==> src/rtl/alu_arb_pkg.sv <==
// Shared types, constants and helpers for the two-port ALU arbiter.
package alu_arb_pkg;

   localparam int unsigned DATA_W = 32;
   localparam int unsigned FN_W   = 6;

   typedef enum logic [1:0] {IDLE, EXEC, RESP} state_t;

   // Operation class, carried in fn[5:4]
   localparam logic [1:0] FN_CMP   = 2'b00;
   localparam logic [1:0] FN_ARITH = 2'b01;
   localparam logic [1:0] FN_BOOL  = 2'b10;
   localparam logic [1:0] FN_SHIFT = 2'b11;

   // Compare with no predicate selected, or the unassigned shift encoding
   function automatic logic fn_illegal(input logic [FN_W-1:0] fn);
      return ((fn[5:4] == FN_CMP)   && (fn[2:1] == 2'b00)) ||
             ((fn[5:4] == FN_SHIFT) && (fn[1:0] == 2'b10));
   endfunction

endpackage

==> src/rtl/alu.sv <==
// Combinational 32-bit ALU: compare, add/sub, bitwise and shift classes.
module alu
   import alu_arb_pkg::*;
(
   input  logic [DATA_W-1:0] a,
   input  logic [DATA_W-1:0] b,
   input  logic [FN_W-1:0]   fn,
   output logic [DATA_W-1:0] result
);

   logic [4:0] shamt;
   logic       cmp;
   logic       unused_fn;

   assign shamt     = b[4:0];
   assign unused_fn = fn[3];

   // Compare predicate: fn[2:1] picks eq / signed lt / unsigned lt, fn[0] inverts
   always_comb begin
      cmp = 1'b0;
      case (fn[2:1])
         2'b01:   cmp = (a == b);
         2'b10:   cmp = ($signed(a) < $signed(b));
         2'b11:   cmp = (a < b);
         default: cmp = 1'b0;
      endcase
   end

   // Result mux by operation class
   always_comb begin
      result = '0;
      unique case (fn[5:4])
         FN_CMP:   result = {31'b0, cmp ^ fn[0]};
         FN_ARITH: result = fn[0] ? (a - b) : (a + b);
         FN_BOOL: begin
            case (fn[1:0])
               2'b00:   result = a & b;
               2'b01:   result = a | b;
               2'b10:   result = a ^ b;
               default: result = ~(a | b);
            endcase
         end
         FN_SHIFT: begin
            case (fn[1:0])
               2'b00:   result = a << shamt;
               2'b01:   result = a >> shamt;
               2'b11:   result = $unsigned($signed(a) >>> shamt);
               default: result = '0;
            endcase
         end
         default: result = '0;
      endcase
   end

endmodule

==> src/rtl/rr_arb2.sv <==
// Two-request round-robin arbiter; the pointer flips on every granted request.
module rr_arb2 (
   input  logic clk,
   input  logic rst,
   input  logic en,
   input  logic valid0,
   input  logic valid1,
   output logic grant0,
   output logic grant1
);

   logic prio_q;

   // Grant a lone requester directly; on contention follow the pointer
   always_comb begin
      grant0 = 1'b0;
      grant1 = 1'b0;
      if (en) begin
         if (valid0 && valid1) begin
            grant0 = ~prio_q;
            grant1 = prio_q;
         end else begin
            grant0 = valid0;
            grant1 = valid1;
         end
      end
   end

   // Pointer update; a grant always implies the handshake completes this cycle
   always_ff @(posedge clk or posedge rst) begin
      if (rst) begin
         prio_q <= 1'b0;
      end else if (grant0 || grant1) begin
         prio_q <= ~prio_q;
      end
   end

endmodule

==> src/rtl/alu_arbiter.sv <==
// Shares one ALU between two valid/ready requesters with a registered response.
module alu_arbiter
   import alu_arb_pkg::*;
(
   input  logic              clk,
   input  logic              rst,
   input  logic              req0_valid,
   output logic              req0_ready,
   input  logic [DATA_W-1:0] req0_a,
   input  logic [DATA_W-1:0] req0_b,
   input  logic [FN_W-1:0]   req0_fn,
   input  logic              req1_valid,
   output logic              req1_ready,
   input  logic [DATA_W-1:0] req1_a,
   input  logic [DATA_W-1:0] req1_b,
   input  logic [FN_W-1:0]   req1_fn,
   output logic              resp_valid,
   input  logic              resp_ready,
   output logic              resp_id,
   output logic [DATA_W-1:0] resp_data,
   output logic              resp_err,
   output logic              busy
);

   state_t            state;
   logic [DATA_W-1:0] a_q;
   logic [DATA_W-1:0] b_q;
   logic [FN_W-1:0]   fn_q;
   logic              id_q;
   logic [DATA_W-1:0] alu_result;
   logic              grant0;
   logic              grant1;
   logic              fire;

   rr_arb2 u_arb (
      .clk    (clk),
      .rst    (rst),
      .en     (state == IDLE),
      .valid0 (req0_valid),
      .valid1 (req1_valid),
      .grant0 (grant0),
      .grant1 (grant1)
   );

   // ALU sees only the holding registers, so requester changes after accept are ignored
   alu u_alu (
      .a      (a_q),
      .b      (b_q),
      .fn     (fn_q),
      .result (alu_result)
   );

   assign req0_ready = grant0;
   assign req1_ready = grant1;
   assign fire       = grant0 | grant1;

   // Control FSM with registered response outputs
   always_ff @(posedge clk or posedge rst) begin
      if (rst) begin
         state      <= IDLE;
         a_q        <= '0;
         b_q        <= '0;
         fn_q       <= '0;
         id_q       <= 1'b0;
         resp_valid <= 1'b0;
         resp_id    <= 1'b0;
         resp_data  <= '0;
         resp_err   <= 1'b0;
         busy       <= 1'b0;
      end else begin
         unique case (state)
            IDLE: begin
               if (fire) begin
                  a_q   <= grant1 ? req1_a  : req0_a;
                  b_q   <= grant1 ? req1_b  : req0_b;
                  fn_q  <= grant1 ? req1_fn : req0_fn;
                  id_q  <= grant1;
                  busy  <= 1'b1;
                  state <= EXEC;
               end
            end
            EXEC: begin
               resp_data  <= fn_illegal(fn_q) ? '0 : alu_result;
               resp_err   <= fn_illegal(fn_q);
               resp_id    <= id_q;
               resp_valid <= 1'b1;
               state      <= RESP;
            end
            RESP: begin
               if (resp_ready) begin
                  resp_valid <= 1'b0;
                  busy       <= 1'b0;
                  state      <= IDLE;
               end
            end
            default: state <= IDLE;
         endcase
      end
   end

endmodule

==> config.mk <==
export PLATFORM = asap7
export DESIGN_NAME = alu_arbiter
export DESIGN_NICKNAME = d
export VERILOG_FILES = /design/src/rtl/alu_arb_pkg.sv /design/src/rtl/alu.sv /design/src/rtl/rr_arb2.sv /design/src/rtl/alu_arbiter.sv
export SDC_FILE = /design/constraint.sdc
export NUM_CORES = 1
export LEC_CHECK = 0
export BUFFER_PORTS_ARGS = -buffer_cell BUFx2_ASAP7_75t_R
export CAP_MARGIN = 5
export CORE_MARGIN = 0.5
export CORE_UTILIZATION = 25
export CORNER = BC
export CTS_CLUSTER_DIAMETER = 50
export CTS_CLUSTER_SIZE = 28
export DETAILED_ROUTE_END_ITERATION = 10
export SLEW_MARGIN = 20
export SYNTH_ARGS = -nofsm -noshare
export SYNTH_HDL_FRONTEND = slang
export SYNTH_SLANG_ARGS = --single-unit
==> constraint.sdc <==
# times in ps, capacitances in fF
create_clock -name clk -period 1148 [get_ports clk]
set_input_delay 57.4 -clock clk [delete_from_list [all_inputs] [get_ports clk]]
set_output_delay 57.4 -clock clk [all_outputs]
set_load 10 [all_outputs]
==> results of run 1 <==
state kept, by name, summed over array words and instances, names as in the netlist:
register,flops
state,2
fn_q,5
busy,1
a_q,32
resp_data,32
resp_valid,1
u_arb.prio_q,1
id_q,1
resp_id,1
resp_err,1
b_q,32
cell type report:
class                           count  area share
Clock inverter                      7     0.00896
Tie cell                          109      0.0191
Inverter                          176      0.0312
Multi-Input combinational cell   1568       0.677
Sequential cell                   109       0.166
Tap cell                          281      0.0329
Clock buffer                        9     0.00632
Timing Repair Buffer              196      0.0583
routing by layer:
metal  up-vias  global-route usage  routed length (um)
M1        7534                   -                   -
M2       11600               0.222                3000
M3        1579               0.162                3380
M4         124              0.0349                1040
M5           2              0.0145                 146
M6           0                   0                   0
M7           -                   0                   0
Yosys cell counts, drive strengths merged (22+ instances only):
master     instances
XNOR2             42
AND3              72
XOR2              22
OAI21             40
OA21             171
NOR2              35
DFFASRHQN        109
OA211            244
NAND2            141
AOI21             44
MAJ               54
AND2             104
AO21             171
BUF              197
AND4              22
INV              176
OR3              138
OR2               89
how the worst max path moves through the flow:
stage	endpoint	slack [ps]	from
after floorplan	resp_data[25]$_DFFE_PP0P_	747	b_q[0]$_DFFE_PP0P_
after global placement	resp_data[13]$_DFFE_PP0P_	689	b_q[2]$_DFFE_PP0P_
after detailed placement	resp_data[13]$_DFFE_PP0P_	689	b_q[2]$_DFFE_PP0P_
after CTS	req0_ready	656	state[1]$_DFFE_PP0P_
after global routing	req0_ready	632	state[1]$_DFFE_PP0P_
final	req0_ready	644	state[1]$_DFFE_PP0P_
worst register-to-register path, stage by stage, from the launching register on:
cell	delay, ps
DFFASRHQNx1_ASAP7_75t_R	55
BUFx3_ASAP7_75t_R	50
INVx2_ASAP7_75t_R	30
BUFx3_ASAP7_75t_R	43
OA211x2_ASAP7_75t_R	136
OR3x1_ASAP7_75t_R	25
AND3x1_ASAP7_75t_R	17
OR4x1_ASAP7_75t_R	26
AO21x1_ASAP7_75t_R	18
OA211x2_ASAP7_75t_R	30
OA33x2_ASAP7_75t_R	32
NAND3x1_ASAP7_75t_R	10
per-stage QoR:
stage / hold slack (ps) / instance area [um2]
2_1_floorplan: 37.2 / 237
3_3_place_gp: 39.8 / 245
3_5_place_dp: 40.7 / 245
4_1_cts: 17.0 / 249
5_1_grt: 15.9 / 249
6_report: 18.7 / 249
logic make-up (layout without fill, tap and decap cells):
family	Yosys count	in the layout	share of synthesized area
buf+inv	373	388	0.0967
flops	109	109	0.178
fa+ha+maj	57	57	0.0331
other cells	1	109	0.000188
xor+xnor	64	64	0.0442
simple gates	642	642	0.250
compound gates	805	805	0.398
==> Flow_metrics.wiki, run 1 <==
{| class="wikitable"
! Metric !! Value
|-
| Result of the run || finished, final reports clean
|-
| Critical Path, Cell by Cell || AND3x1, OA21x2, BUFx3, BUFx3, BUFx2
|-
| Count of final hold-check violations || 0
|-
| Fraction of final layout cells with drive strength greater than 1 || 0.456
|-
| Worst clock skew || 6.52 ps
|-
| Length in cells of the worst reg-to-reg path || 11
|-
| Clock tree from TritonCTS || done
|-
| Area share of the leading cell type in the synthesized netlist || 0.178
|-
| Row count || 112
|-
| Number of distinct library cell variants in the gate-level netlist after synthesis || 48
|-
| Beginning of the worst register-to-register path || b_q[1]$_DFFE_PP0P_
|-
| CP arrival || 446 ps
|-
| Area contributors post-synth || DFFASRHQNx1_ASAP7_75t_R (18%), OA211x2_ASAP7_75t_R (12%), OA21x2_ASAP7_75t_R (7.5%)
|-
| Combined buffer and inverter count along the critical path || 3
|-
| Period utilisation layout || 0.439
|-
| Min-Delay Endpoint || a_q[28]$_DFFE_PP0P_
|-
| Synthesized flop and latch total || 109
|-
| Total setup violations reported at the end of the flow || 0
|-
| Weighted congestion at the end of routability-driven global placement || 0.620
|-
| Most common cell on crit path || BUFx3_ASAP7_75t_R
|-
| Dpl hpwl || 5790 um
|-
| Post-cts resize count || 0
|-
| Crit path launch type || flop
|-
| Crit-path leading delay family || buffers and inverters
|-
| Cell count along the critical path || 5
|-
| Beginning of the worst hold path || req1_a[28]
|-
| Final design utilization || 0.271
|-
| CP max FO || 54
|-
| Clk root buf || BUFx8_ASAP7_75t_R
|-
| Total vias in the final route || 20.8k
|-
| H-tree depth reported by CTS || 3
|-
| Part of the Yosys area used for sequential elements || 0.178
|-
| Pre-CTS setup slack || 689 ps
|-
| DRC viols || 0
|-
| Worst-margin pin slew || 276 ps
|-
| Timing-limited maximum frequency || 1990 MHz
|-
| Quantity of hold-fixing buffers added after cts || 0
|-
| Synth Flop Type || DFFASRHQNx1_ASAP7_75t_R
|-
| Pins over their slew limit || 0
|-
| First-pass iteration count of the detailed router || 5
|-
| Total clock buffers created by CTS || 9
|-
| Crit path required time || 1091 ps
|-
| Most common cell after layout, fill and taps aside || OA211x2_ASAP7_75t_R
|-
| Die area || 992 um2
|-
| Chip width || 31.5 um
|-
| Total length of routed wires || 7570 um
|-
| Placed insts || 2439
|-
| Worst-path cell with the longest stage delay || DFFASRHQNx1_ASAP7_75t_R
|-
| Share of async-settable or async-resettable flops after synthesis || 1.00
|-
| Number of max-cap violations || 0
|-
| Commonest non-fill, non-tap cells in the layout || OA211x2_ASAP7_75t_R (244), BUFx2_ASAP7_75t_R (180), INVx1_ASAP7_75t_R (171), OA21x2_ASAP7_75t_R (171), AO21x1_ASAP7_75t_R (169)
|-
| Final critical path time including I/O delays and setup || 504 ps
|-
| Gate count of the mapped netlist || 2051
|-
| FILL cells || 4361
|-
| Setup slack of the worst register-to-register path || 659 ps
|-
| Endpoint of the lowest-slack register-to-register path || resp_data[21]$_DFFE_PP0P_
|-
| Area of combinational cells with multiple inputs || 169 um2
|-
| Core Footprint || 919 um2
|-
| Total routing resource utilization after global routing || 0.0884
|-
| Maximum number of pins on one net before global-route repair || 106
|-
| Total number of clock tree sinks || 109
|-
| Clock-pin transition on the worst setup and hold timing paths || 23 ps
|-
| Effective utilization at floorplan || 0.253
|-
| Relative slew slack || 0.138
|-
| Slack of the critical path || 644 ps
|-
| Total congestion overflow || 0
|-
| Instance count along the most critical hold path || 2
|-
| Wire length of the first global-routing pass || 10700 um
|-
| Average vias per placed instance || 8.48
|-
| Post-layout nets || 2317
|-
| Dominant cell type by area after synthesis || DFFASRHQNx1_ASAP7_75t_R
|-
| Chip Height || 31.5 um
|-
| Drt first-iter violations || 591
|-
| Setup Fix Bufs, Post-CTS || 0
|-
| Netlist area before placement || 232 um2
|-
| Via count of the first global-routing pass || 17.0k
|-
| Element type at the critical path end || output port
|-
| Detailed-route wire length per cell || 3.08 um
|-
| Area growth from synthesis to layout || 7.13%
|-
| Insertion delay to the later sink of the worst-skew pair || 50 ps
|-
| Setup CP Type || flop to output port
|-
| Boundary pin count || 183
|-
| Sequential cell area || 41.3 um2
|-
| Post-route ant nets || 0
|-
| Non-Filler Instances || 2455
|-
| Antenna diodes || 0
|-
| Setup TNS || 0 ps
|-
| Mean Syn Cell Area || 0.113 um2
|-
| Unrepaired setup endpoints after global routing || false
|-
| Warnings from Yosys || 1
|-
| Worst min-delay path category || input port to flop
|-
| Maximum single-stage delay on the critical path || 77 ps
|-
| Port Buf Inserts || 180
|-
| Number of buffers on the longest clock path || 2
|}
Power of run 1 is not shown: default switching activity piles up to over one toggle a cycle in this logic, so the estimate is an artifact.
==> inputs of run 2 (changes only) <==
clock period = 430 ps   (was 1148 ps; I/O delays follow)
==> run 2 against run 1 <==
Core utilization up 1.4 points. Final cell count up 6.8%. Via count up 3.5%. Hold slack worse by 13 ps. Cell area up 5.1%. Sequential cell count unchanged. Count of clock-buffer cells in the layout unchanged. Sequential share of layout area down 0.80 points. Register-to-register slack worse by 600 ps. Die area unchanged. Largest cell class unchanged. Clock skew up 0.24 ps.
==> Flow_metrics.wiki, run 2 (synthesis results as in run 1) <==
{| class="wikitable"
! Metric !! Value
|-
| Area growth from synthesis to layout || 12.6%
|-
| H-tree depth reported by CTS || 3 (unchanged)
|-
| Area of combinational cells with multiple inputs || 169 um2 (unchanged)
|-
| Worst min-delay path category || input port to flop
|-
| Die area || 992 um2 (unchanged)
|-
| Detailed-routing wirelength on M2 || 3030 um (+0.90%)
|-
| Worst-margin pin slew || 254 ps (-21.6 ps)
|-
| M4 wire length || 1070 um (+3.0%)
|-
| Total setup violations reported at the end of the flow || 0 (unchanged)
|-
| Final critical path time including I/O delays and setup || 372 ps
|-
| Cell count along the critical path || 9 (+4)
|-
| Insertion delay to the later sink of the worst-skew pair || 51 ps (about the same)
|-
| Post-route cell area || 262 um2 (+5.1%)
|-
| Post-route ant nets || 0 (unchanged)
|-
| Largest registers ranked by flip-flop count || a_q: 32 flops, b_q: 32 flops, resp_data: 32 flops
|-
| Result of the run || finished, final reports clean
|-
| CP max FO || 68 (+26%)
|-
| Crit path launch type || flop
|-
| Detailed-route wire length per cell || 2.94 um (-4.7%)
|-
| M3 Routed Length || 3440 um (+2.0%)
|-
| Drt first-iter violations || 652 (+10%)
|-
| Total clock buffers created by CTS || 9 (unchanged)
|-
| Clock-pin transition on the worst setup and hold timing paths || 24 ps (about the same)
|-
| Port Buf Inserts || 180 (unchanged)
|-
| Boundary pin count || 183 (unchanged)
|-
| Area of placed instances || 248 um2 (+1.1%)
|-
| Setup CP Type || flop to flop
|-
| Via count of the first global-routing pass || 17.9k (+5.5%)
|-
| Effective utilization at floorplan || 0.253 (unchanged)
|-
| Maximum single-stage delay on the critical path || 55 ps (-21 ps)
|-
| Post-layout nets || 2484 (+7.2%)
|-
| Setup Fix Bufs, Post-CTS || 0 (unchanged)
|-
| Core Footprint || 919 um2 (unchanged)
|-
| Clock tree from TritonCTS || done
|-
| Unrepaired setup endpoints after global routing || false
|-
| Total congestion overflow || 0 (unchanged)
|-
| Combined buffer and inverter count along the critical path || 2 (-1)
|-
| Fraction of final layout cells with drive strength greater than 1 || 0.495 (+0.0388)
|-
| Element type at the critical path end || flop
|-
| FILL cells || 4374 (+0.30%)
|-
| Slack of the critical path || 58.5 ps (-586 ps)
|-
| Commonest non-fill, non-tap cells in the layout || BUFx2_ASAP7_75t_R (322), OA211x2_ASAP7_75t_R (244), INVx1_ASAP7_75t_R (171), OA21x2_ASAP7_75t_R (171), AO21x1_ASAP7_75t_R (169)
|-
| Sequential cell area || 41.3 um2 (unchanged)
|-
| Total number of clock tree sinks || 109 (unchanged)
|-
| Maximum number of pins on one net before global-route repair || 94 (-11%)
|-
| Worst clock skew || 6.77 ps (+0.243 ps)
|-
| Count of final hold-check violations || 0 (unchanged)
|-
| Instance count along the most critical hold path || 4 (+2)
|-
| Worst-path cell with the longest stage delay || DFFASRHQNx1_ASAP7_75t_R
|-
| Setup TNS || 0 ps (unchanged)
|-
| Number of max-cap violations || 0 (unchanged)
|-
| Pre-CTS setup slack || 76.6 ps (-612 ps)
|-
| Row count || 112 (unchanged)
|-
| CP arrival || 404 ps (-42 ps)
|-
| Crit path required time || 462 ps (-628 ps)
|-
| Timing-limited maximum frequency || 2690 MHz
|-
| Chip Height || 31.5 um (unchanged)
|-
| Weighted congestion at the end of routability-driven global placement || 0.636 (+2.6%)
|-
| Total routing resource utilization after global routing || 0.0903 (+0.00194)
|-
| Critical Path, Cell by Cell || INVx2, BUFx6f, OR3x1, AND3x1, OR4x1, AO21x1, OA211x2, OA33x2, NAND3x1
|-
| Period utilisation layout || 0.864
|-
| Clk root buf || BUFx8_ASAP7_75t_R
|-
| Relative slew slack || 0.206 (+0.0675)
|-
| Chip width || 31.5 um (unchanged)
|-
| Most common cell after layout, fill and taps aside || BUFx2_ASAP7_75t_R
|-
| Antenna diodes || 0 (unchanged)
|-
| Total length of routed wires || 7710 um (+1.8%)
|-
| Crit-path leading delay family || simple AND/OR/NAND/NOR gates
|-
| Number of buffers on the longest clock path || 2 (unchanged)
|-
| Length in cells of the worst reg-to-reg path || 9 (-2)
|-
| Average vias per placed instance || 8.22 (-3.1%)
|-
| Wire length of the first global-routing pass || 11000 um (+2.4%)
|-
| Dpl hpwl || 5910 um (+2.1%)
|-
| Total vias in the final route || 21.6k (+3.5%)
|-
| Pins over their slew limit || 0 (unchanged)
|-
| First-pass iteration count of the detailed router || 4 (-1)
|-
| DRC viols || 0 (unchanged)
|}
[run 2: cell count changes in the layout (fill, tap and decap cells not counted), sizes merged]
cell     change
BUF        +167
CKINVDC      -2
INV          +2
[run 2: worst paths after layout]
kind | endpoint | slack, ps | startpoint
worst max-delay path | resp_data[21]$_DFFE_PP0P_ | 58 | b_q[2]$_DFFE_PP0P_
worst min-delay path | a_q[27]$_DFFE_PP0P_ | 6 | req1_a[27]
worst max register to register | resp_data[21]$_DFFE_PP0P_ | 58 | b_q[2]$_DFFE_PP0P_
worst min register to register | resp_data[5]$_DFFE_PP0P_ | 43 | resp_data[5]$_DFFE_PP0P_
max in group asynchronous | resp_id$_DFFE_PP0P_ | 310 | rst
min in group asynchronous | b_q[24]$_DFFE_PP0P_ | 11 | rst
[run 2: worst register-to-register path, stage delays in order (launching register included)]
cell	delay, ps
DFFASRHQNx1_ASAP7_75t_R	55
INVx2_ASAP7_75t_R	14
BUFx6f_ASAP7_75t_R	21
OR3x1_ASAP7_75t_R	134
AND3x1_ASAP7_75t_R	16
OR4x1_ASAP7_75t_R	27
AO21x1_ASAP7_75t_R	15
OA211x2_ASAP7_75t_R	29
OA33x2_ASAP7_75t_R	32
NAND3x1_ASAP7_75t_R	10
[run 2: layout make-up]
type,count,share of cell area
Sequential cell,109,0.158
Inverter,176,0.0297
Clock buffer,9,0.00602
Multi-Input combinational cell,1568,0.644
Clock inverter,7,0.00674
Timing Repair Buffer,363,0.106
Tie cell,109,0.0182
Tap cell,281,0.0313
[run 2: what timing repair did]
action | in CTS | in global routing
endpoints found under the hold margin | 97 | 0
hold buffers | 142 | 0
resized for setup | 0 | 0
[run 2: layer usage]
metal	GRT usage	part of all wire
M5	0.0151	0.020
M7	0	0
M6	0	0
M4	0.0368	0.14
M3	0.164	0.45
M2	0.227	0.39
[run 2: through the flow]
step / util / std cells / hold slack [ps]
after detailed placement: 0.270 / 2464 / 37.9
final: 0.285 / 2622 / 5.71
after CTS: 0.285 / 2622 / 4.24
after floorplan: - / 2159 / 26.1
after global placement: 0.270 / 2464 / 38.0
after global routing: 0.285 / 2622 / 4.81
Power of run 2 is left out for the same reason.
